This run uses the ASAP7 PDK with modified .lib files. The gates' delay, capacitance and power values were changed, so the results differ from those of the original ASAP7. The other PDK files (.lef, .gds, wire RC) are unchanged.

### src/rtl/song_display_if.sv
// song_display_if: note digits from the melody player and the multiplexed 7-segment drive.
interface song_display_if;
    logic [3:0] high;
    logic [3:0] med;
    logic [3:0] low;
    logic [6:0] seg;
    logic [2:0] dig;
    modport master (output high, med, low, input seg, dig);
    modport slave (input high, med, low, output seg, dig);
endinterface

### src/rtl/song_display.sv
// song_display: synchronises the note bus and scans it onto a three-digit 7-segment display.
// Define SONG_DISPLAY_BLANK_EN to darken digits whose value is 0.
module song_display #(
    parameter int SCAN_DIV = 6000
) (
    input  logic          clk_6MHz,
    input  logic          rst_n,
    song_display_if.slave nb
);
`ifdef SONG_DISPLAY_BLANK_EN
    localparam logic [6:0] zero_glyph = 7'b0000000;
`else
    localparam logic [6:0] zero_glyph = 7'b0111111;
`endif
    logic [11:0] s1, s2, s2_d, held, held_nx, shadow;
    logic [15:0] pcnt;
    logic [1:0]  idx, idx_nx;
    logic [3:0]  val;
    logic        tick, frame;

    function automatic logic [6:0] decode(input logic [3:0] v);
        case (v)
            4'd0:    decode = zero_glyph;
            4'd1:    decode = 7'b0000110;
            4'd2:    decode = 7'b1011011;
            4'd3:    decode = 7'b1001111;
            4'd4:    decode = 7'b1100110;
            4'd5:    decode = 7'b1101101;
            4'd6:    decode = 7'b1111101;
            4'd7:    decode = 7'b0000111;
            4'd8:    decode = 7'b1111111;
            4'd9:    decode = 7'b1101111;
            default: decode = 7'b1000000;
        endcase
    endfunction

    // idx is the slot lit by the coming tick; the tick that lights slot 0 opens a frame
    always_comb begin
        held_nx = (s2 == s2_d) ? s2 : held;
        tick    = pcnt == 16'(SCAN_DIV - 1);
        frame   = tick && idx == 2'd0;
        idx_nx  = (idx >= 2'd2) ? 2'd0 : idx + 2'd1;
        val     = idx == 2'd0 ? held_nx[3:0] :
                  idx == 2'd1 ? shadow[7:4]  :
                  idx == 2'd2 ? shadow[11:8] : shadow[3:0];
    end

    always_ff @(posedge clk_6MHz or negedge rst_n) begin
        if (!rst_n) begin
            s1     <= '0;
            s2     <= '0;
            s2_d   <= '0;
            held   <= '0;
            shadow <= '0;
            pcnt   <= '0;
            idx    <= '0;
            nb.dig <= 3'b111;
            nb.seg <= '0;
        end else begin
            s1   <= {nb.high, nb.med, nb.low};
            s2   <= s1;
            s2_d <= s2;
            held <= held_nx;
            pcnt <= tick ? '0 : pcnt + 16'd1;
            if (frame)
                shadow <= held_nx;
            if (tick) begin
                idx    <= idx_nx;
                nb.dig <= ~(3'b001 << idx);
                nb.seg <= decode(val);
            end
        end
    end
endmodule

### src/flat_wrapper.sv
// flat-port wrapper written by rule: the top's interface ports become plain ports
module song_display_flat 
#(
    parameter int SCAN_DIV = 6000
)
  (clk_6MHz, rst_n, nb_high, nb_med, nb_low, nb_seg, nb_dig);
  song_display_if nb_i ();
  input  logic clk_6MHz;
  input  logic rst_n;
  input wire logic [$bits(nb_i.high)-1:0] nb_high;
  input wire logic [$bits(nb_i.med)-1:0] nb_med;
  input wire logic [$bits(nb_i.low)-1:0] nb_low;
  output wire logic [$bits(nb_i.seg)-1:0] nb_seg;
  output wire logic [$bits(nb_i.dig)-1:0] nb_dig;
  assign nb_i.high = nb_high;
  assign nb_i.med = nb_med;
  assign nb_i.low = nb_low;
  assign nb_seg = nb_i.seg;
  assign nb_dig = nb_i.dig;
  song_display #(.SCAN_DIV(SCAN_DIV)) u_core (.clk_6MHz(clk_6MHz), .rst_n(rst_n), .nb(nb_i));
endmodule
### config.mk
export PLATFORM = asap7
export DESIGN_NAME = song_display_flat
export DESIGN_NICKNAME = d
export VERILOG_FILES = /design/src/rtl/song_display_if.sv /design/src/rtl/song_display.sv /design/src/flat_wrapper.sv
export SDC_FILE = /design/constraint.sdc
export NUM_CORES = 1
export LEC_CHECK = 0
export BUFFER_PORTS_ARGS = -buffer_cell BUFx2_ASAP7_75t_R
export CAP_MARGIN = 10
export CORE_ASPECT_RATIO = 0.8
export CORE_MARGIN = 0.5
export CORE_UTILIZATION = 50
export CORNER = TC
export DETAILED_ROUTE_END_ITERATION = 16
export GPL_TIMING_DRIVEN = 0
export PLACE_DENSITY = 0.69
export SYNTH_ARGS = -nofsm -noshare
export SYNTH_HDL_FRONTEND = slang
export SYNTH_SLANG_ARGS = --single-unit
export TC_NLDM_LIB_FILES = /design/modified/asap7sc7p5t_AO_RVT_TT_nldm_211120.lib /design/modified/asap7sc7p5t_INVBUF_RVT_TT_nldm_220122.lib /design/modified/asap7sc7p5t_OA_RVT_TT_nldm_211120.lib /design/modified/asap7sc7p5t_SIMPLE_RVT_TT_nldm_211120.lib /design/modified/asap7sc7p5t_SEQ_RVT_TT_nldm_220123.lib
### constraint.sdc
# times in ps, capacitances in fF
create_clock -name clk_6MHz -period 840 [get_ports clk_6MHz]
set_input_delay 126 -clock clk_6MHz [delete_from_list [all_inputs] [get_ports clk_6MHz]]
set_output_delay 126 -clock clk_6MHz [all_outputs]
set_load 0.5 [all_outputs]
### asap7_excerpts/config.mk
# Some lines of asap7/config.mk
# The design's config.mk overrides what is set with ?=.
export DONT_USE_CELLS          = *x1p*_ASAP7* *xp*_ASAP7*
export DONT_USE_CELLS          += SDF* ICG*
export IO_PLACER_H             ?= M4
export IO_PLACER_V             ?= M5
export PLACE_DENSITY ?= 0.60
export MIN_ROUTING_LAYER       ?= M2
export MIN_CLK_ROUTING_LAYER   ?= M4
export MAX_ROUTING_LAYER       ?= M7
### asap7_excerpts/tech.lef
# Some lines of asap7/lef/asap7_tech_1x_201209.lef
LAYER M1
  TYPE ROUTING ;
  DIRECTION VERTICAL ;
  PITCH 0.036 ;
  WIDTH 0.018 ;
END M1
LAYER M2
  TYPE ROUTING ;
  DIRECTION HORIZONTAL ;
  WIDTH 0.018 ;
  PITCH 0.045 0.036 ;
END M2
LAYER M3
  TYPE ROUTING ;
  DIRECTION VERTICAL ;
  PITCH 0.036 ;
  WIDTH 0.018 ;
END M3
LAYER M4
  TYPE ROUTING ;
  DIRECTION HORIZONTAL ;
  PITCH 0.048 ;
  WIDTH 0.024 ;
END M4
LAYER M5
  TYPE ROUTING ;
  DIRECTION VERTICAL ;
  PITCH 0.048 ;
  WIDTH 0.024 ;
END M5
LAYER M6
  TYPE ROUTING ;
  DIRECTION HORIZONTAL ;
  PITCH 0.064 ;
  WIDTH 0.032 ;
END M6
LAYER M7
  TYPE ROUTING ;
  DIRECTION VERTICAL ;
  PITCH 0.064 ;
  WIDTH 0.032 ;
  TYPE ROUTING ;
  DIRECTION VERTICAL ;
END M7
# Some lines of asap7/lef/asap7sc7p5t_28_R_1x_220121a.lef
SITE asap7sc7p5t
  CLASS CORE ;
  SIZE 0.054 BY 0.270 ;
END asap7sc7p5t
### asap7_excerpts/setRC.tcl
# Some lines of asap7/setRC.tcl
# Resistance in kohm and capacitance in fF, per um of wire. Final timing uses extracted values instead.
set_layer_rc -layer M2 -resistance 4.62311E-02 -capacitance 1.84542E-01
set_layer_rc -layer M3 -resistance 3.63251E-02 -capacitance 1.53955E-01
set_layer_rc -layer M4 -resistance 2.03083E-02 -capacitance 1.89434E-01
set_layer_rc -layer M5 -resistance 1.93005E-02 -capacitance 1.71593E-01
set_layer_rc -layer M6 -resistance 1.18619E-02 -capacitance 1.76146E-01
set_layer_rc -layer M7 -resistance 1.25311E-02 -capacitance 1.47030E-01
set_wire_rc -signal -resistance 3.23151E-02 -capacitance 1.73323E-01
set_wire_rc -clock -resistance 5.13971E-02 -capacitance 1.44549E-01
### asap7_excerpts/modified/cells.lib
/* modified .lib (not the original values) */
/* Excerpt of the modified library that the flow read. Cells: for some kinds of gate, the type with
   the most instances after synthesis of run 1. It also covers part of the worst setup path after
   synthesis of run 1. Delay tables are given for some arcs of that path, cut to the rows and
   columns near its slews and loads. Of an arc's conditions, only those that set its delay on the
   path are kept. The other tables are samples, cut to their first index points. All files have the
   units and conditions of the first. Other cells, attributes and tables are omitted. */
/* /design/modified/asap7sc7p5t_AO_RVT_TT_nldm_211120.lib (modified) */
library (asap7sc7p5t_AO_RVT_TT_nldm_211120) {
  delay_model : table_lookup;
  capacitive_load_unit (1,ff);
  leakage_power_unit : "1pW";
  time_unit : "1ps";
  voltage_unit : "1V";
  input_threshold_pct_fall : 50;
  input_threshold_pct_rise : 50;
  nom_voltage : 0.7;
  output_threshold_pct_fall : 50;
  output_threshold_pct_rise : 50;
  slew_lower_threshold_pct_fall : 10;
  slew_lower_threshold_pct_rise : 10;
  slew_upper_threshold_pct_fall : 90;
  slew_upper_threshold_pct_rise : 90;
  lu_table_template (delay_template_7x7_x1) {
    variable_1 : input_net_transition;
    variable_2 : total_output_net_capacitance;
  }
  cell (AO21x1_ASAP7_75t_R) {
    area : 0.08748;
    leakage_power () {
      value : 55.8132;
    }
    pin (Y) {
      direction : output;
      function : "(A1 * A2) + (B)";
      max_capacitance : 46.08;
      timing () {
        related_pin : "A1";
        timing_sense : positive_unate;
        timing_type : combinational;
        cell_rise (delay_template_7x7_x1) {
          index_1 ("5, 10, 20");
          index_2 ("0.72, 1.44, 2.88");
          values ( \
            "26.9256, 32.2104, 41.8134", \
            "28.7147, 33.997, 43.5912", \
            "32.0011, 37.289, 46.9027" \
          );
        }
      }
    }
    pin (A1) {
      direction : input;
      capacitance : 0.628308;
    }
    pin (A2) {
      direction : input;
      capacitance : 0.644123;
    }
    pin (B) {
      direction : input;
      capacitance : 0.644933;
    }
  }
}
/* /design/modified/asap7sc7p5t_INVBUF_RVT_TT_nldm_220122.lib (modified) */
library (asap7sc7p5t_INVBUF_RVT_TT_nldm_211120) {
  lu_table_template (delay_template_7x7_x1) {
    variable_1 : input_net_transition;
    variable_2 : total_output_net_capacitance;
  }
  cell (BUFx2_ASAP7_75t_R) {
    area : 0.0729;
    leakage_power () {
      value : 103.684;
    }
    pin (Y) {
      direction : output;
      function : "A";
      max_capacitance : 92.16;
      timing () {
        related_pin : "A";
        timing_sense : positive_unate;
        timing_type : combinational;
        cell_rise (delay_template_7x7_x1) {
          index_1 ("5, 10, 20");
          index_2 ("1.44, 2.88, 5.76");
          values ( \
            "17.8247, 21.3145, 27.6032", \
            "19.6957, 23.1122, 29.5161", \
            "23.096, 26.5356, 32.7965" \
          );
        }
      }
    }
    pin (A) {
      direction : input;
      capacitance : 0.518251;
    }
  }
  cell (INVx1_ASAP7_75t_R) {
    area : 0.04374;
    leakage_power () {
      value : 34.788;
    }
    pin (Y) {
      direction : output;
      function : "!A";
      max_capacitance : 46.08;
      timing () {
        related_pin : "A";
        timing_sense : negative_unate;
        timing_type : combinational;
        cell_rise (delay_template_7x7_x1) {
          index_1 ("5, 10");
          index_2 ("0.72, 1.44");
          values ( \
            "9.9463, 14.1714", \
            "12.5271, 16.7269" \
          );
        }
      }
    }
    pin (A) {
      direction : input;
      capacitance : 0.489743;
    }
  }
}
/* /design/modified/asap7sc7p5t_OA_RVT_TT_nldm_211120.lib (modified) */
library (asap7sc7p5t_OA_RVT_TT_nldm_211120) {
  lu_table_template (delay_template_7x7_x1) {
    variable_1 : input_net_transition;
    variable_2 : total_output_net_capacitance;
  }
  power_lut_template (power_template_7x7_x1) {
    variable_1 : input_transition_time;
    variable_2 : total_output_net_capacitance;
  }
  cell (OA211x2_ASAP7_75t_R) {
    area : 0.11664;
    pin (Y) {
      direction : output;
      function : "(A1 * B * C) + (A2 * B * C)";
      max_capacitance : 92.16;
      timing () {
        related_pin : "A2";
        timing_sense : positive_unate;
        timing_type : combinational;
        cell_fall (delay_template_7x7_x1) {
          index_1 ("40, 80, 160");
          index_2 ("1.44, 2.88");
          values ( \
            "83.2098, 90.864", \
            "104.456, 112.503", \
            "134.274, 142.978" \
          );
        }
      }
    }
    pin (A1) {
      direction : input;
      capacitance : 0.551544;
    }
    pin (A2) {
      direction : input;
      capacitance : 0.584106;
    }
    pin (B) {
      direction : input;
      capacitance : 0.445008;
    }
    pin (C) {
      direction : input;
      capacitance : 0.457033;
    }
  }
  cell (OA21x2_ASAP7_75t_R) {
    area : 0.10206;
    leakage_power () {
      value : 97.8021;
    }
    pin (Y) {
      direction : output;
      function : "(A1 * B) + (A2 * B)";
      max_capacitance : 92.16;
      internal_power () {
        related_pin : "B";
        when : "(!A1 * A2)";
        rise_power (power_template_7x7_x1) {
          index_1 ("5, 10, 20");
          index_2 ("1.44, 2.88, 5.76");
          values ( \
            "0.154469, 0.161933, 0.169507", \
            "0.151176, 0.158415, 0.166182", \
            "0.147454, 0.150806, 0.159242" \
          );
        }
      }
    }
    pin (A1) {
      direction : input;
      capacitance : 0.626793;
    }
    pin (A2) {
      direction : input;
      capacitance : 0.660927;
    }
    pin (B) {
      direction : input;
      capacitance : 0.647099;
    }
  }
}
/* /design/modified/asap7sc7p5t_SIMPLE_RVT_TT_nldm_211120.lib (modified) */
library (asap7sc7p5t_SIMPLE_RVT_TT_nldm_211120) {
  lu_table_template (delay_template_7x7_x1) {
    variable_1 : input_net_transition;
    variable_2 : total_output_net_capacitance;
  }
  power_lut_template (power_template_7x7_x1) {
    variable_1 : input_transition_time;
    variable_2 : total_output_net_capacitance;
  }
  cell (AND2x2_ASAP7_75t_R) {
    area : 0.08748;
    leakage_power () {
      value : 74.893;
    }
    pin (Y) {
      direction : output;
      function : "(A * B)";
      max_capacitance : 92.16;
      timing () {
        related_pin : "A";
        timing_sense : positive_unate;
        timing_type : combinational;
        cell_rise (delay_template_7x7_x1) {
          index_1 ("5, 10");
          index_2 ("1.44, 2.88");
          values ( \
            "34.1416, 40.4373", \
            "36.2698, 42.5465" \
          );
        }
      }
    }
    pin (A) {
      direction : input;
      capacitance : 0.45916;
    }
    pin (B) {
      direction : input;
      capacitance : 0.500006;
    }
  }
  cell (NAND2x1_ASAP7_75t_R) {
    area : 0.08748;
    leakage_power () {
      value : 81.1996;
    }
    pin (Y) {
      direction : output;
      function : "(!A) + (!B)";
      max_capacitance : 46.08;
      timing () {
        related_pin : "A";
        timing_sense : negative_unate;
        timing_type : combinational;
        cell_rise (delay_template_7x7_x1) {
          index_1 ("5, 10, 20");
          index_2 ("0.72, 1.44, 2.88");
          values ( \
            "14.943, 19.2115, 27.5368", \
            "17.4132, 21.8218, 30.1193", \
            "22.681, 27.0065, 35.4069" \
          );
        }
      }
    }
    pin (A) {
      direction : input;
      capacitance : 0.831754;
    }
    pin (B) {
      direction : input;
      capacitance : 0.831878;
    }
  }
  cell (NOR2x1_ASAP7_75t_R) {
    area : 0.08748;
    leakage_power () {
      value : 48.4171;
    }
    pin (Y) {
      direction : output;
      function : "(!A * !B)";
      max_capacitance : 46.08;
      timing () {
        related_pin : "A";
        timing_sense : negative_unate;
        timing_type : combinational;
        cell_rise (delay_template_7x7_x1) {
          index_1 ("5, 10");
          index_2 ("0.72, 1.44, 2.88");
          values ( \
            "18.2324, 23.7441, 34.602", \
            "21.1862, 26.7414, 37.6558" \
          );
        }
      }
    }
    pin (A) {
      direction : input;
      capacitance : 1.0314;
    }
    pin (B) {
      direction : input;
      capacitance : 1.0477;
    }
  }
  cell (OR4x1_ASAP7_75t_R) {
    area : 0.10206;
    leakage_power () {
      value : 50.6313;
    }
    pin (Y) {
      direction : output;
      function : "(A) + (B) + (C) + (D)";
      max_capacitance : 46.08;
      timing () {
        related_pin : "D";
        timing_sense : positive_unate;
        timing_type : combinational;
        cell_fall (delay_template_7x7_x1) {
          index_1 ("10, 20, 40");
          index_2 ("1.44, 2.88, 5.76, 11.52");
          values ( \
            "57.6051, 66.7102, 81.9623, 109.157", \
            "60.2068, 69.3109, 84.5534, 111.752", \
            "64.8992, 73.9572, 89.1951, 116.387" \
          );
        }
      }
    }
    pin (A) {
      direction : input;
      capacitance : 0.691563;
    }
    pin (B) {
      direction : input;
      capacitance : 0.640152;
    }
    pin (C) {
      direction : input;
      capacitance : 0.635421;
    }
    pin (D) {
      direction : input;
      capacitance : 0.657989;
    }
  }
  cell (TIEHIx1_ASAP7_75t_R) {
    area : 0.04374;
    leakage_power () {
      value : 0.569941;
    }
    pin (H) {
      direction : output;
      function : "1";
    }
  }
  cell (XOR2x2_ASAP7_75t_R) {
    area : 0.16038;
    leakage_power () {
      value : 119.647;
    }
    pin (Y) {
      direction : output;
      function : "(A * !B) + (!A * B)";
      max_capacitance : 92.16;
      timing () {
        related_pin : "A";
        timing_sense : positive_unate;
        timing_type : combinational;
        when : "!B";
        cell_fall (delay_template_7x7_x1) {
          index_1 ("20, 40, 80");
          index_2 ("1.44, 2.88, 5.76");
          values ( \
            "34.1468, 38.1569, 44.7186", \
            "41.391, 45.4034, 51.9822", \
            "52.4881, 56.6954, 63.4755" \
          );
        }
      }
      internal_power () {
        related_pin : "B";
        when : "!A";
        rise_power (power_template_7x7_x1) {
          index_1 ("5, 10");
          index_2 ("1.44, 2.88");
          values ( \
            "0.247574, 0.255316", \
            "0.24407, 0.25224" \
          );
        }
      }
    }
    pin (A) {
      direction : input;
      capacitance : 0.810337;
    }
    pin (B) {
      direction : input;
      capacitance : 0.855387;
    }
  }
}
/* /design/modified/asap7sc7p5t_SEQ_RVT_TT_nldm_220123.lib (modified) */
library (asap7sc7p5t_SEQ_RVT_TT_nldm_220123) {
  lu_table_template (delay_template_7x7) {
    variable_1 : input_net_transition;
    variable_2 : total_output_net_capacitance;
  }
  power_lut_template (passive_power_template_7x1) {
    variable_1 : input_transition_time;
  }
  cell (DFFASRHQNx1_ASAP7_75t_R) {
    area : 0.37908;
    leakage_power () {
      value : 245.272;
    }
    pin (QN) {
      direction : output;
      function : "IQN";
      max_capacitance : 46.08;
      timing () {
        related_pin : "CLK";
        timing_sense : non_unate;
        timing_type : rising_edge;
        cell_fall (delay_template_7x7) {
          index_1 ("5, 10");
          index_2 ("2.88, 5.76, 11.52");
          values ( \
            "88.7253, 106.452, 134.983", \
            "91.0079, 108.734, 137.272" \
          );
        }
      }
    }
    pin (CLK) {
      direction : input;
      capacitance : 0.555479;
      internal_power () {
        when : "(!D * !RESETN * !SETN * !QN)";
        rise_power (passive_power_template_7x1) {
          index_1 ("5, 10");
          values ( \
            "0.275024, 0.272031" \
          );
        }
      }
    }
    pin (D) {
      direction : input;
      capacitance : 0.674015;
    }
    pin (RESETN) {
      direction : input;
      capacitance : 0.887748;
    }
    pin (SETN) {
      direction : input;
      capacitance : 1.29534;
    }
    ff (IQN,IQNN) {
      clear : "!SETN";
      clocked_on : "CLK";
      next_state : "!D";
      preset : "!RESETN";
    }
  }
}
Results with the modified .lib:
After elaboration in Yosys (flattened, before gate mapping)
Memories as Yosys holds them, arrays and structs flattened. A register that Yosys moved wholly into a read port is not among the register bits.
Cells that the tools add are included.

operators by class
  add/subtract/negate cells = 2
  order comparisons = 1
  equal/unequal tests = 4
  shift-type cells = 1
  muxes and demuxes = 6
  bitwise operators = 1
  reduce and logical (&&, ||, !) cells = 3

operators by type and width
  cell                     number
  $add A16 B1 Y16 const B  1
  $eq A16 B13 Y1 const B   1
  $mux W16                 1
  $eq A12 B12 Y1           1
  $mux W12                 1
  $mux W4                  3
  $not A3 Y3               1
  $shl A1 B2 Y3 const A    1
  $add A2 B1 Y2 const B    1
  $eq A2 B1 Y1 const B     1
  $eq A2 B2 Y1 const B     1
  $ge A2 B2 Y1 const B     1
  $logic_not A2 Y1         1
  $mux W2                  1
  $logic_and A1 B1 Y1      1
  $logic_not A1 Y1         1

word-level totals
  register bits = 81
  memory bits (read-only) = 112
  input bits = 14
  output and inout port bits = 10
  word-level logic and storage cells = 27
  memories kept = 1

memories
  name              depth  width  read ports  clocked after Yosys merged registers in  wr ports  RTL line            RTL
  (name not given)  16     7      1           1                                        0         song_display.sv:22  case (v)

Depth between registers and ports, before layout
Gate-level depths: netlist of run 1.

  depth in word-level cells = 4
  gate-level depth with buffers = 8
  gate-level depth less buffers = 7

Worst setup path before layout of run 1
No wires, ideal clock.

  path type = register to register
  start = register u_core.s2[3]
  end = register u_core.nb.seg[1] (netlist name)
  library setup time = 43.0 ps
  arrival = 527.3 ps
  data required time = 797.0 ps
  setup slack = 269.6 ps
  cell stages (with the launch flop) = 8
  path buffers = 0
  period minus slack after synthesis = 570.4 ps
  path through = DFFASRHQNx1 -> XOR2x2 -> OR4x1 -> OA31x2 -> OA21x2 -> OA211x2 -> OA21x2 -> OAI22x1

between the ends
  cells in the longest elaborated chain, start to end = 3

RTL lines
  element                   RTL line            RTL
  start: declaration        song_display.sv:15  logic [11:0] s1, s2, s2_d, held, held_nx, shadow;
  start signal: assignment  song_display.sv:51  s2 <= '0;
  start signal: assignment  song_display.sv:61  s2 <= s1;
  $eq A12 B12 Y1            song_display.sv:39  held_nx = (s2 == s2_d) ? s2 : held;
  $mux W12 *                song_display.sv:39
  $mux W4 *                 song_display.sv:43  val = idx == 2'd0 ? held_nx[3:0] :

Every way passes the cells marked *; elsewhere a longest branch is shown, timed or not.
A chain may end at the register's enable or synchronous reset.

Worst setup path after layout of run 1
  start = register u_core.s2[3]
  end = register u_core.nb.seg[1] (netlist name)

between the ends
  cells in the longest elaborated chain, start to end = 3

RTL lines
  element         RTL line
  $eq A12 B12 Y1  song_display.sv:39
  $mux W12 *      song_display.sv:39
  $mux W4 *       song_display.sv:43

Marks and branches as above.

The excerpt's cells in the synthesized netlist of run 1
cells by type
  cell              number  area (um2)
  DFFASRHQNx1       88      33.359
  INVx1             45      1.968
  OA21x2            29      2.960
  NAND2x1           25      2.187
  XOR2x2            17      2.726
  AND2x2            15      1.312
  AO21x1            11      0.962
  OR4x1             10      1.021
  BUFx2             8       0.583
  NOR2x1            6       0.525
  OA211x2           3       0.350
  TIEHIx1           1       0.044
  other types (20)  83      10.964
  total             341     58.962

Slew, load and delay along the worst setup path after synthesis of run 1
No wires, ideal clock.

start of the path
  path type = register to register
  launch clock arrival = 0.0 ps

arcs
  cell         pins       transitions   input transition (ps)  load (fF)  arc delay (ps)
  DFFASRHQNx1  CLK -> QN  rise -> fall  0.0                    3.20       88.4
  XOR2x2       A -> Y     fall -> fall  53.1                   0.66       42.8
  OR4x1        D -> Y     fall -> fall  11.4                   4.92       77.9
  OA31x2       A2 -> Y    fall -> fall  57.6                   2.77       74.3
  OA21x2       A2 -> Y    fall -> fall  35.3                   4.38       77.1
  OA211x2      A2 -> Y    fall -> fall  42.0                   0.63       79.9
  OA21x2       A1 -> Y    fall -> fall  25.2                   1.11       54.9
  OAI22x1      B1 -> Y    fall -> rise  22.0                   0.67       31.9

end of the path
  arrival = 527.3 ps
  data required time = 796.9 ps
  setup slack = 269.6 ps

Results with the modified .lib:
==> results_dict.tcl, run 1 <==
set metrics [dict create \
    insertedDiodeCount 0 \
    ys_seq_area_share_pct 56.6 \
    cp_max_fo 6 \
    wire_per_inst_um 1.59 \
    synth_comb_area_leader "compound AO/OA/AOI/OAI gates" \
    post-route-period-util_pct 72.1 \
    finalWorstSetupSlack_ps 235 \
    core_um2 114 \
    cts_tree "built" \
    globalRouteOverflowTotal 0 \
    synth_xor_area_share_pct 8.80 \
    fp.dieW_um 13.1 \
    maxSlewViolCount 0 \
    rows 35 \
    root_buffer "BUFx4" \
    synthSimpleGateAreaFrac_pct 14.5 \
    synth_seq_cells 88 \
    globalRoutem2Util_pct 19.1 \
    dieArea_um2 141 \
    syn_to_final_growth_pct 17.7 \
    fin_crit_ps 605 \
    cp-end-kind "register" \
    grt_usage_pct 8.02 \
    drc_errors 0 \
    grt.busiest_layer "M2" \
    grt_util_m4_pct 2.23 \
    finalSetupTns_ps 0 \
    synth.avg_cell_area_um2 0.173 \
    cts-buffers-inserted 9 \
    synth_common_cells "DFFASRHQNx1 (88), INVx1 (45), OA21x2 (29), NAND2x1 (25), XOR2x2 (17)" \
    grt_max_degree 36 \
    power_frac_seq_pct 47.1 \
    drt-initial-drc-count 118 \
    ir_drop_uv 1040 \
    max-clock-path-buffers 2 \
    ios 24 \
    n_fill_cell 582 \
    p_int_w 0.000126 \
    fin_skew_ps 5.05 \
    synth_top_area_cell "DFFASRHQNx1" \
    p_total_w 0.000187 \
    place.gp.congestion 0.529 \
    fmax_mhz 1650 \
    rsz0062_at_grt "no" \
    instances_no_fill 539 \
    hold_class "in2reg" \
    switching_share_pct 32.5 \
    synth_cell_types 32 \
    pwr-share-clk_pct 42.3 \
    drive_gt1_share_pct 31.3 \
    maxCapViolations 0 \
    pre_cts_ws_ps 234 \
    r2r-start "u_core.s2[3]" \
    initial_core_util_pct 51.6 \
    power_density_nw_per_um2 2690 \
    p_comb_share_pct 10.6 \
    die_h_um 10.7 \
    hold_viol_final 0 \
    synth_compound_area_share_pct 15.8 \
    netlist_area_um2 59.0 \
    outcome "finished, final reports clean" \
    post-cts-setup-buffers 0 \
    vias_per_cell 6.33 \
    insertion_delay_ps 69 \
    crit_type "reg2reg" \
    seqCellArea_um2 33.4 \
    p_sw_w 0.0000607 \
    cts_sinks 88 \
    finalSetupViolations 0 \
    worst_pin_slew_ps 147 \
    dpl.hpwl_um 648 \
    nets 478 \
    synth_area_leaders "DFFASRHQNx1 (57%), OA21x2 (5.0%), XOR2x2 (4.6%)" \
    cp_data_arrival_time_ps 641 \
    grt_pass1_wl_um 1440 \
    route.vias.total 3412 \
    start_kind "register" \
    power.leakage_nw 33.3 \
    max-slew-margin-rel_pct 54.1 \
    cp-startpoint "u_core.s2[3]" \
    async_reset_ff_share_pct 100 \
    port-buffer-count 23 \
    synthMostInstantiatedCell "DFFASRHQNx1" \
    grt_pass1_vias 3176 \
    path_clk_slew_ps 30 \
    cts_hold_buf 0 \
    cts_max_level 3 \
    synth-adder-area-share_pct 0 \
    multi_input_area_um2 23.0 \
    ant_nets 0 \
    cts_resized 0 \
    yosysWarnings 1 \
    drt_first_pass_iters 3 \
    use_m3_pct 15.9 \
    final_util_pct 60.7 \
    worstHoldStart "nb_high[0]" \
    drt-total-wl_um 856 \
    synth-main-ff-cell "DFFASRHQNx1" \
    yosys.area.top_type_share_pct 56.6 \
    syn_inst 341 \
    worstPathRequired_ps 875 \
    dpl.cell_count 523 \
]
-- critical path, cell delays in order, from the launching register on --
cell,delay (ps)
DFFASRHQNx1,104
XOR2x2,45
OR4x1,82
OR4x1,80
AO21x1,68
OA211x2,103
OA21x2,56
OAI22x1,33
-- cell families (layout without fill, tap and decap cells) --
family / Yosys count / after routing
simple gates: 91 / 91
flops: 88 / 88
compound gates: 76 / 76
buf+inv: 53 / 94
xor+xnor: 32 / 32
other cells: 1 / 88
-- power by group through the flow --
stage | logic [W] | clock network (W) | registers [W]
4_1_cts | 0.0000198 | 0.0000806 | 0.0000882
6_report | 0.0000198 | 0.0000790 | 0.0000881
2_1_floorplan | 0.0000142 | 0 | 0.0000907
3_3_place_gp | 0.0000186 | 0 | 0.0000910
5_1_grt | 0.0000209 | 0.0000833 | 0.0000883
3_5_place_dp | 0.0000197 | 0 | 0.0000910
-- worst paths after layout --
kind | end | slack, ps | cells past startpoint
worst min-delay path | u_core.s1[8] | 48 | 1
min in group asynchronous | u_core.s1[9] | 53 | 1
max in group asynchronous | u_core.nb.dig[0] | 633 | 3
worst max-delay path | u_core.nb.seg[1] | 235 | 7
worst max register to register | u_core.nb.seg[1] | 235 | 7
worst min register to register | u_core.s2[11] | 59 | 1
-- sequential cells by signal, summed over array words and instances (netlist names) --
| name | count |
|---|---|
| u_core.pcnt | 16 |
| u_core.s1 | 12 |
| u_core.s2_d | 12 |
| u_core.held | 12 |
| u_core.nb.seg | 7 |
| u_core.idx | 2 |
| u_core.s2 | 12 |
| u_core.shadow | 12 |
| u_core.nb.dig | 3 |
-- cell usage in the layout (no fill, tap or decap), types with 11 or more instances in the layout --
| master | count |
|---|---|
| BUFx2 | 30 |
| XOR2x2 | 17 |
| AO21x1 | 11 |
| NAND2x1 | 25 |
| OA21x2 | 29 |
| DFFASRHQNx1 | 88 |
| INVx1 | 45 |
| AND2x2 | 15 |
| XNOR2x2 | 11 |
| TIEHIx1 | 88 |
-- metrics by stage --
| stage | cell area, um2 | hold slack, ps |
|---|---|---|
| after detailed placement | 67.3 | 65.0 |
| after global routing | 69.4 | 42.7 |
| after global placement | 66.5 | 64.6 |
| after floorplan | 62.8 | 64.5 |
| final | 69.4 | 48.0 |
| after CTS | 69.4 | 45.4 |
-- routing by layer --
| layer | wire, um | share of wire, % |
|---|---|---|
| M2 | 346 | 40 |
| M3 | 427 | 50 |
| M4 | 68 | 7.9 |
| M5 | 15 | 1.8 |
| M6 | 0 | 0 |
| M7 | 0 | 0 |
-- layout make-up --
class                      count  share of cell area [%]
sequential                    88                    48.1
clock buffer                  13                    2.35
clock inverter                 3                   0.756
timing repair buffer          25                    3.53
buffer                         8                   0.840
tie                           88                    5.55
inverter                      45                    2.84
multi-input combinational    199                    33.1
tap                           70                    2.94
(Power assumes the default switching activity.)
==> inputs of run 2 (changes only) <==
- PLACE_DENSITY: 0.69 -> 0.72
- clock period: 840 -> 500 ps (I/O delays scaled with it)
Results with the modified .lib:
==> run 2 against run 1 <==
Against the previous run: the run now ends with negative setup slack unresolved; count of clock-buffer cells in the layout is 1 lower; sequential share of layout area down 3.3 points; maximum frequency grew 6.0%; die area did not move; non-clock buffer count is 61 higher; final cell count rose by 11%; global-route usage rose by 0.74 points; first-iteration DRC count fell by 25%; critical endpoint is now u_core.nb.seg[0]; power increased by 66%; clock power increased by 57%.
==> results_dict.tcl, run 2 (same netlist as run 1, synthesis figures left out) <==
set metrics [dict create \
    p_sw_w 0.0000995 \
    post-route-period-util_pct 114 \
    cp-end-kind "register" \
    maxCapViolations 0 \
    dpl.hpwl_um 662 \
    ant_nets 0 \
    fmax_mhz 1750 \
    max-clock-path-buffers 2 \
    max-slew-margin-rel_pct 52.6 \
    ir_drop_uv 1290 \
    cts_max_level 3 \
    reg2reg_setup_slack_ps -71 \
    violations "negative setup slack" \
    hold_viol_final 0 \
    fp.dieW_um 13.1 \
    r2r_cells 7 \
    largest-register "u_core.pcnt" \
    whs_ps 14.1 \
    switching_share_pct 32.0 \
    final_cell_area_um2 74.6 \
    grt_pass1_vias 3533 \
    vias_per_cell 6.24 \
    power.leakage_nw 41.1 \
    grt_pass1_wl_um 1600 \
    drt-initial-drc-count 88 \
    finalWorstSetupSlack_ps -71.0 \
    drc_errors 0 \
    wire_per_inst_um 1.56 \
    drive_gt1_share_pct 40.5 \
    globalRouteOverflowTotal 0 \
    dpl_cell_area_um2 67.3 \
    cts_sinks 88 \
    maxSlewViolCount 0 \
    crit_type "reg2reg" \
    path_clk_slew_ps 28 \
    power_frac_seq_pct 47.5 \
    syn_to_final_growth_pct 26.5 \
    r2r-end "u_core.nb.seg[0]" \
    cts_tree "built" \
    insertion_delay_ps 68 \
    route.vias.total 3733 \
    largest_reg_flops 16 \
    p_comb_share_pct 12.7 \
    die_h_um 10.7 \
    outcome "finished with violations" \
    fin_skew_ps 4.51 \
    cp_data_arrival_time_ps 631 \
    grt_max_degree 37 \
    core_um2 114 \
    worstPathRequired_ps 560 \
    n_fill_cell 560 \
    root_buffer "BUFx4" \
    final_cell_mix "DFFASRHQNx1 (88), TIEHIx1 (88), BUFx3 (46)" \
    place.gp.congestion 0.539 \
    initial_core_util_pct 51.6 \
    drt-total-wl_um 932 \
    start_kind "register" \
    nets 539 \
    cp_max_fo 6 \
    fin_crit_ps 571 \
    pre_cts_ws_ps -83.9 \
    worst_pin_slew_ps 152 \
    grt_usage_pct 8.76 \
    dieArea_um2 141 \
    r2r-start "u_core.s2[2]" \
    port-buffer-count 23 \
    power_density_nw_per_um2 4170 \
    insertedDiodeCount 0 \
    p_int_w 0.000212 \
    rsz0062_at_grt "yes" \
    ios 24 \
    drt_first_pass_iters 4 \
    finalSetupViolations 7 \
    cts-buffers-inserted 9 \
    rows 35 \
    hold_class "in2async" \
    pwr-share-clk_pct 39.8 \
]
==> run 2: cell types whose count changed in the layout (fill, tap and decap cells not counted), moves of 3 or more <==
cell	delta
BUFx2	+12
BUFx3	+45
BUFx6f	+4
OR4x1	-3
OR4x2	+3
==> run 2: metrics by stage <==
step | std cells | utilization (%) | total power, W | TNS (ps)
6_report | 598 | 65.3 | 0.000311 | -369
5_1_grt | 598 | 65.3 | 0.000321 | -435
4_1_cts | 585 | 64.2 | 0.000313 | -328
3_5_place_dp | 523 | 58.9 | 0.000186 | -656
3_3_place_gp | 521 | 58.2 | 0.000184 | -571
2_1_floorplan | 428 | - | 0.000176 | -285
==> run 2: worst max-delay path, cell delays in order (launching register included) <==
cell	delay (ps)
DFFASRHQNx1	101
XOR2x2	40
OR4x2	77
OA31x2	63
OA21x2	75
OR4x1	66
OA211x2	86
OA31x2	54
==> run 2: repair_timing <==
| action | CTS | global route |
|---|---|---|
| hold buffers | 13 | 0 |
| setup endpoints to repair | 16 | 13 |
| pin swaps | 32 | 17 |
| hold endpoints to repair | 14 | 0 |
| gates resized for setup | 8 | 2 |
| setup buffers | 35 | 13 |
==> run 2: cell type report <==
type	count	area, um2	area share, %
Buffer	8	0.656	0.880
Clock buffer	12	1.53	2.05
Clock inverter	2	0.204	0.274
Inverter	45	1.98	2.66
Multi-Input combinational cell	199	23.2	31.1
Sequential cell	88	33.4	44.7
Tap cell	70	2.04	2.74
Tie cell	88	3.85	5.16
Timing Repair Buffer	86	7.77	10.4
==> run 2: metal layers <==
metal,vias to the layer above,track usage (%),part of all wire (%),routed length (um)
M7,-,0,0,0
M6,0,0,0.21,2
M5,2,2.21,1.6,15
M4,19,2.74,8.2,76
M3,178,17.7,50,466
M2,2129,20.3,40,371
M1,1405,-,-,-
==> run 2: power groups by stage <==
stage / clock network, W / logic [W] / registers, W
3_5_place_dp: 0 / 0.0000331 / 0.000153
5_1_grt: 0.000132 / 0.0000417 / 0.000148
4_1_cts: 0.000126 / 0.0000390 / 0.000148
6_report: 0.000124 / 0.0000395 / 0.000148
2_1_floorplan: 0 / 0.0000239 / 0.000152
3_3_place_gp: 0 / 0.0000312 / 0.000153
==> run 2: worst max path at each step <==
| stage | startpoint | to | slack (ps) | cells past startpoint |
|---|---|---|---|---|
| after floorplan | u_core.s2[2] | u_core.nb.seg[3] | -57 | 7 |
| after global placement | u_core.s2[2] | u_core.nb.seg[3] | -81 | 7 |
| after detailed placement | u_core.s2[1] | u_core.nb.seg[3] | -84 | 7 |
| after CTS | u_core.s2[9] | u_core.nb.seg[0] | -66 | 7 |
| after global routing | u_core.s2[7] | u_core.nb.seg[0] | -75 | 7 |
| final | u_core.s2[2] | u_core.nb.seg[0] | -71 | 7 |
==> inputs of run 3 (changes only) <==
==> constraint.sdc (replaced) <==
# times in ps, capacitances in fF
create_clock -name clk_6MHz -period 500 [get_ports clk_6MHz]
set_input_delay 50 -clock clk_6MHz [delete_from_list [all_inputs] [get_ports clk_6MHz]]
set_output_delay 50 -clock clk_6MHz [all_outputs]
set_load 0.5 [all_outputs]
Results with the modified .lib:
==> run 3 against run 2 <==
Against the previous run: the flow still finishes with violations (negative setup slack); sequential share of layout area decreased by 0.65 points; final cell count increased by 2.5%; flip-flop and latch count unchanged; critical path depth unchanged; non-clock buffer count increased by 15; core utilization increased by 0.96 points.
==> results_dict.tcl, run 3 (same netlist as run 1, synthesis figures left out) <==
set metrics [dict create \
    outcome "finished with violations" \
    violations "negative setup slack" \
    syn_to_final_growth_pct 28.4 \
    max_stage_delay_ps 101 \
    cpMostUsedCell "OA31x2" \
    worst_pin_slew_ps 152 \
    cts_tree "built" \
    hold_depth 3 \
    r2r-end "u_core.nb.seg[0]" \
    final_cell_mix "DFFASRHQNx1 (88), TIEHIx1 (88), BUFx2 (57)" \
    route.vias.total 3803 \
    drt-total-wl_um 966 \
    critPathBufInv 0 \
    r2r-start "u_core.s2[2]" \
    worstHoldStart "nb_high[3]" \
    finalSetupViolations 7 \
    worstPathRequired_ps 560 \
    cp-end-kind "register" \
    port-buffer-count 23 \
    insertion_delay_ps 68 \
    min_to "u_core.s1[11]" \
    fp.dieW_um 13.1 \
    wl_m2_um 382 \
    highest_layer "M5" \
    seqCellArea_um2 33.4 \
    cts_sinks 88 \
    largest-register "u_core.pcnt" \
    fmax_mhz 1740 \
    drt-initial-drc-count 81 \
    drive_gt1_share_pct 42.2 \
    post-route-period-util_pct 115 \
    nets 554 \
    ir_drop_uv 1290 \
    max-slew-margin-rel_pct 52.5 \
    pre_cts_ws_ps -83.9 \
    cts_max_level 3 \
    cp_max_fo 6 \
    root_buffer "BUFx4" \
    cp_data_arrival_time_ps 633 \
    largest_reg_flops 16 \
    rsz0062_at_grt "yes" \
    vias_per_cell 6.20 \
    ios 24 \
    insertedDiodeCount 0 \
    power.leakage_nw 41.9 \
    slowest_stage "DFFASRHQNx1" \
    cpLargestDelayFamily "compound AO/OA/AOI/OAI gates" \
    start_kind "register" \
    grt_max_degree 37 \
    drt_first_pass_iters 4 \
    maxCapViolations 0 \
    dpl.hpwl_um 662 \
    hold_viol_final 0 \
    die_h_um 10.7 \
    n_fill_cell 566 \
    globalRouteOverflowTotal 0 \
    max-clock-path-buffers 2 \
    worstPathCellList "XOR2x2 -> OR4x2 -> OA31x2 -> OA21x2 -> OR4x1 -> OA211x2 -> OA31x2" \
    grt_pass1_vias 3631 \
    rows 35 \
    wl_m3_um 489 \
    wire_per_inst_um 1.58 \
    dieArea_um2 141 \
    crit_type "reg2reg" \
    reg2reg_setup_slack_ps -73 \
    final_util_pct 66.2 \
    power_density_nw_per_um2 4140 \
    fin_crit_ps 573 \
    place.gp.congestion 0.539 \
    hold_class "in2reg" \
    p_total_w 0.000313 \
    ant_nets 0 \
    finalWorstSetupSlack_ps -73.1 \
    fin_skew_ps 4.27 \
    initial_core_util_pct 51.6 \
    grt_usage_pct 9.08 \
    path_clk_slew_ps 28 \
    r2r_cells 7 \
    core_um2 114 \
    wl_m4_um 79 \
    grt_pass1_wl_um 1650 \
    cts-buffers-inserted 9 \
    multi_input_area_um2 23.2 \
    drc_errors 0 \
    maxSlewViolCount 0 \
]
## run 3: layer usage
metal  up-vias  global-route usage [%]
M1        1435                       -
M2        2178                    21.0
M3         171                    18.6
M4          19                    2.68
M5           0                    2.21
M6           0                       0
M7           -                       0
## run 3: cell type report
class / count / share of cell area, %
Tie cell: 88 / 5.09
Multi-Input combinational cell: 199 / 30.6
Clock inverter: 2 / 0.270
Sequential cell: 88 / 44.1
Timing Repair Buffer: 101 / 11.7
Inverter: 45 / 2.62
Tap cell: 70 / 2.70
Clock buffer: 12 / 2.02
Buffer: 8 / 0.867
## run 3: what timing repair did
item | in CTS | in global routing
gates cloned | 0 | 0
pin swaps | 32 | 16
endpoints found under the hold margin | 33 | 0
setup buffers | 35 | 13
hold buffers | 28 | 0
resized for setup | 8 | 2
endpoints found under the setup margin | 16 | 13
## run 3: worst max path at each step
stage                     slack [ps]  cells past startpoint                to    startpoint
after floorplan                  -57                      7  u_core.nb.seg[3]  u_core.s2[2]
after global placement           -81                      7  u_core.nb.seg[3]  u_core.s2[2]
after detailed placement         -84                      7  u_core.nb.seg[3]  u_core.s2[1]
after CTS                        -66                      7  u_core.nb.seg[0]  u_core.s2[9]
after global routing             -77                      7  u_core.nb.seg[0]  u_core.s2[7]
final                            -73                      7  u_core.nb.seg[0]  u_core.s2[2]
## run 3: worst min-delay path, stage by stage
cell   delay, ps
BUFx2         15
BUFx2         18
BUFx2         18
## run 3: power by group
group / switching, W / internal (W) / total, W
combinational: 0.0000213 / 0.0000200 / 0.0000414
clock: 0.0000760 / 0.0000482 / 0.000124
sequential: 0.00000322 / 0.000145 / 0.000148
total: 0.000101 / 0.000213 / 0.000313
## run 3: metrics by stage
step	instances	hold slack [ps]	TNS, ps	area, um2
floorplan	428	14.8	-285	62.8
global placement	521	53.2	-571	66.5
detailed placement	523	53.3	-656	67.3
CTS	600	6.36	-328	74.5
global route	613	3.53	-437	75.7
finish	613	8.77	-379	75.7
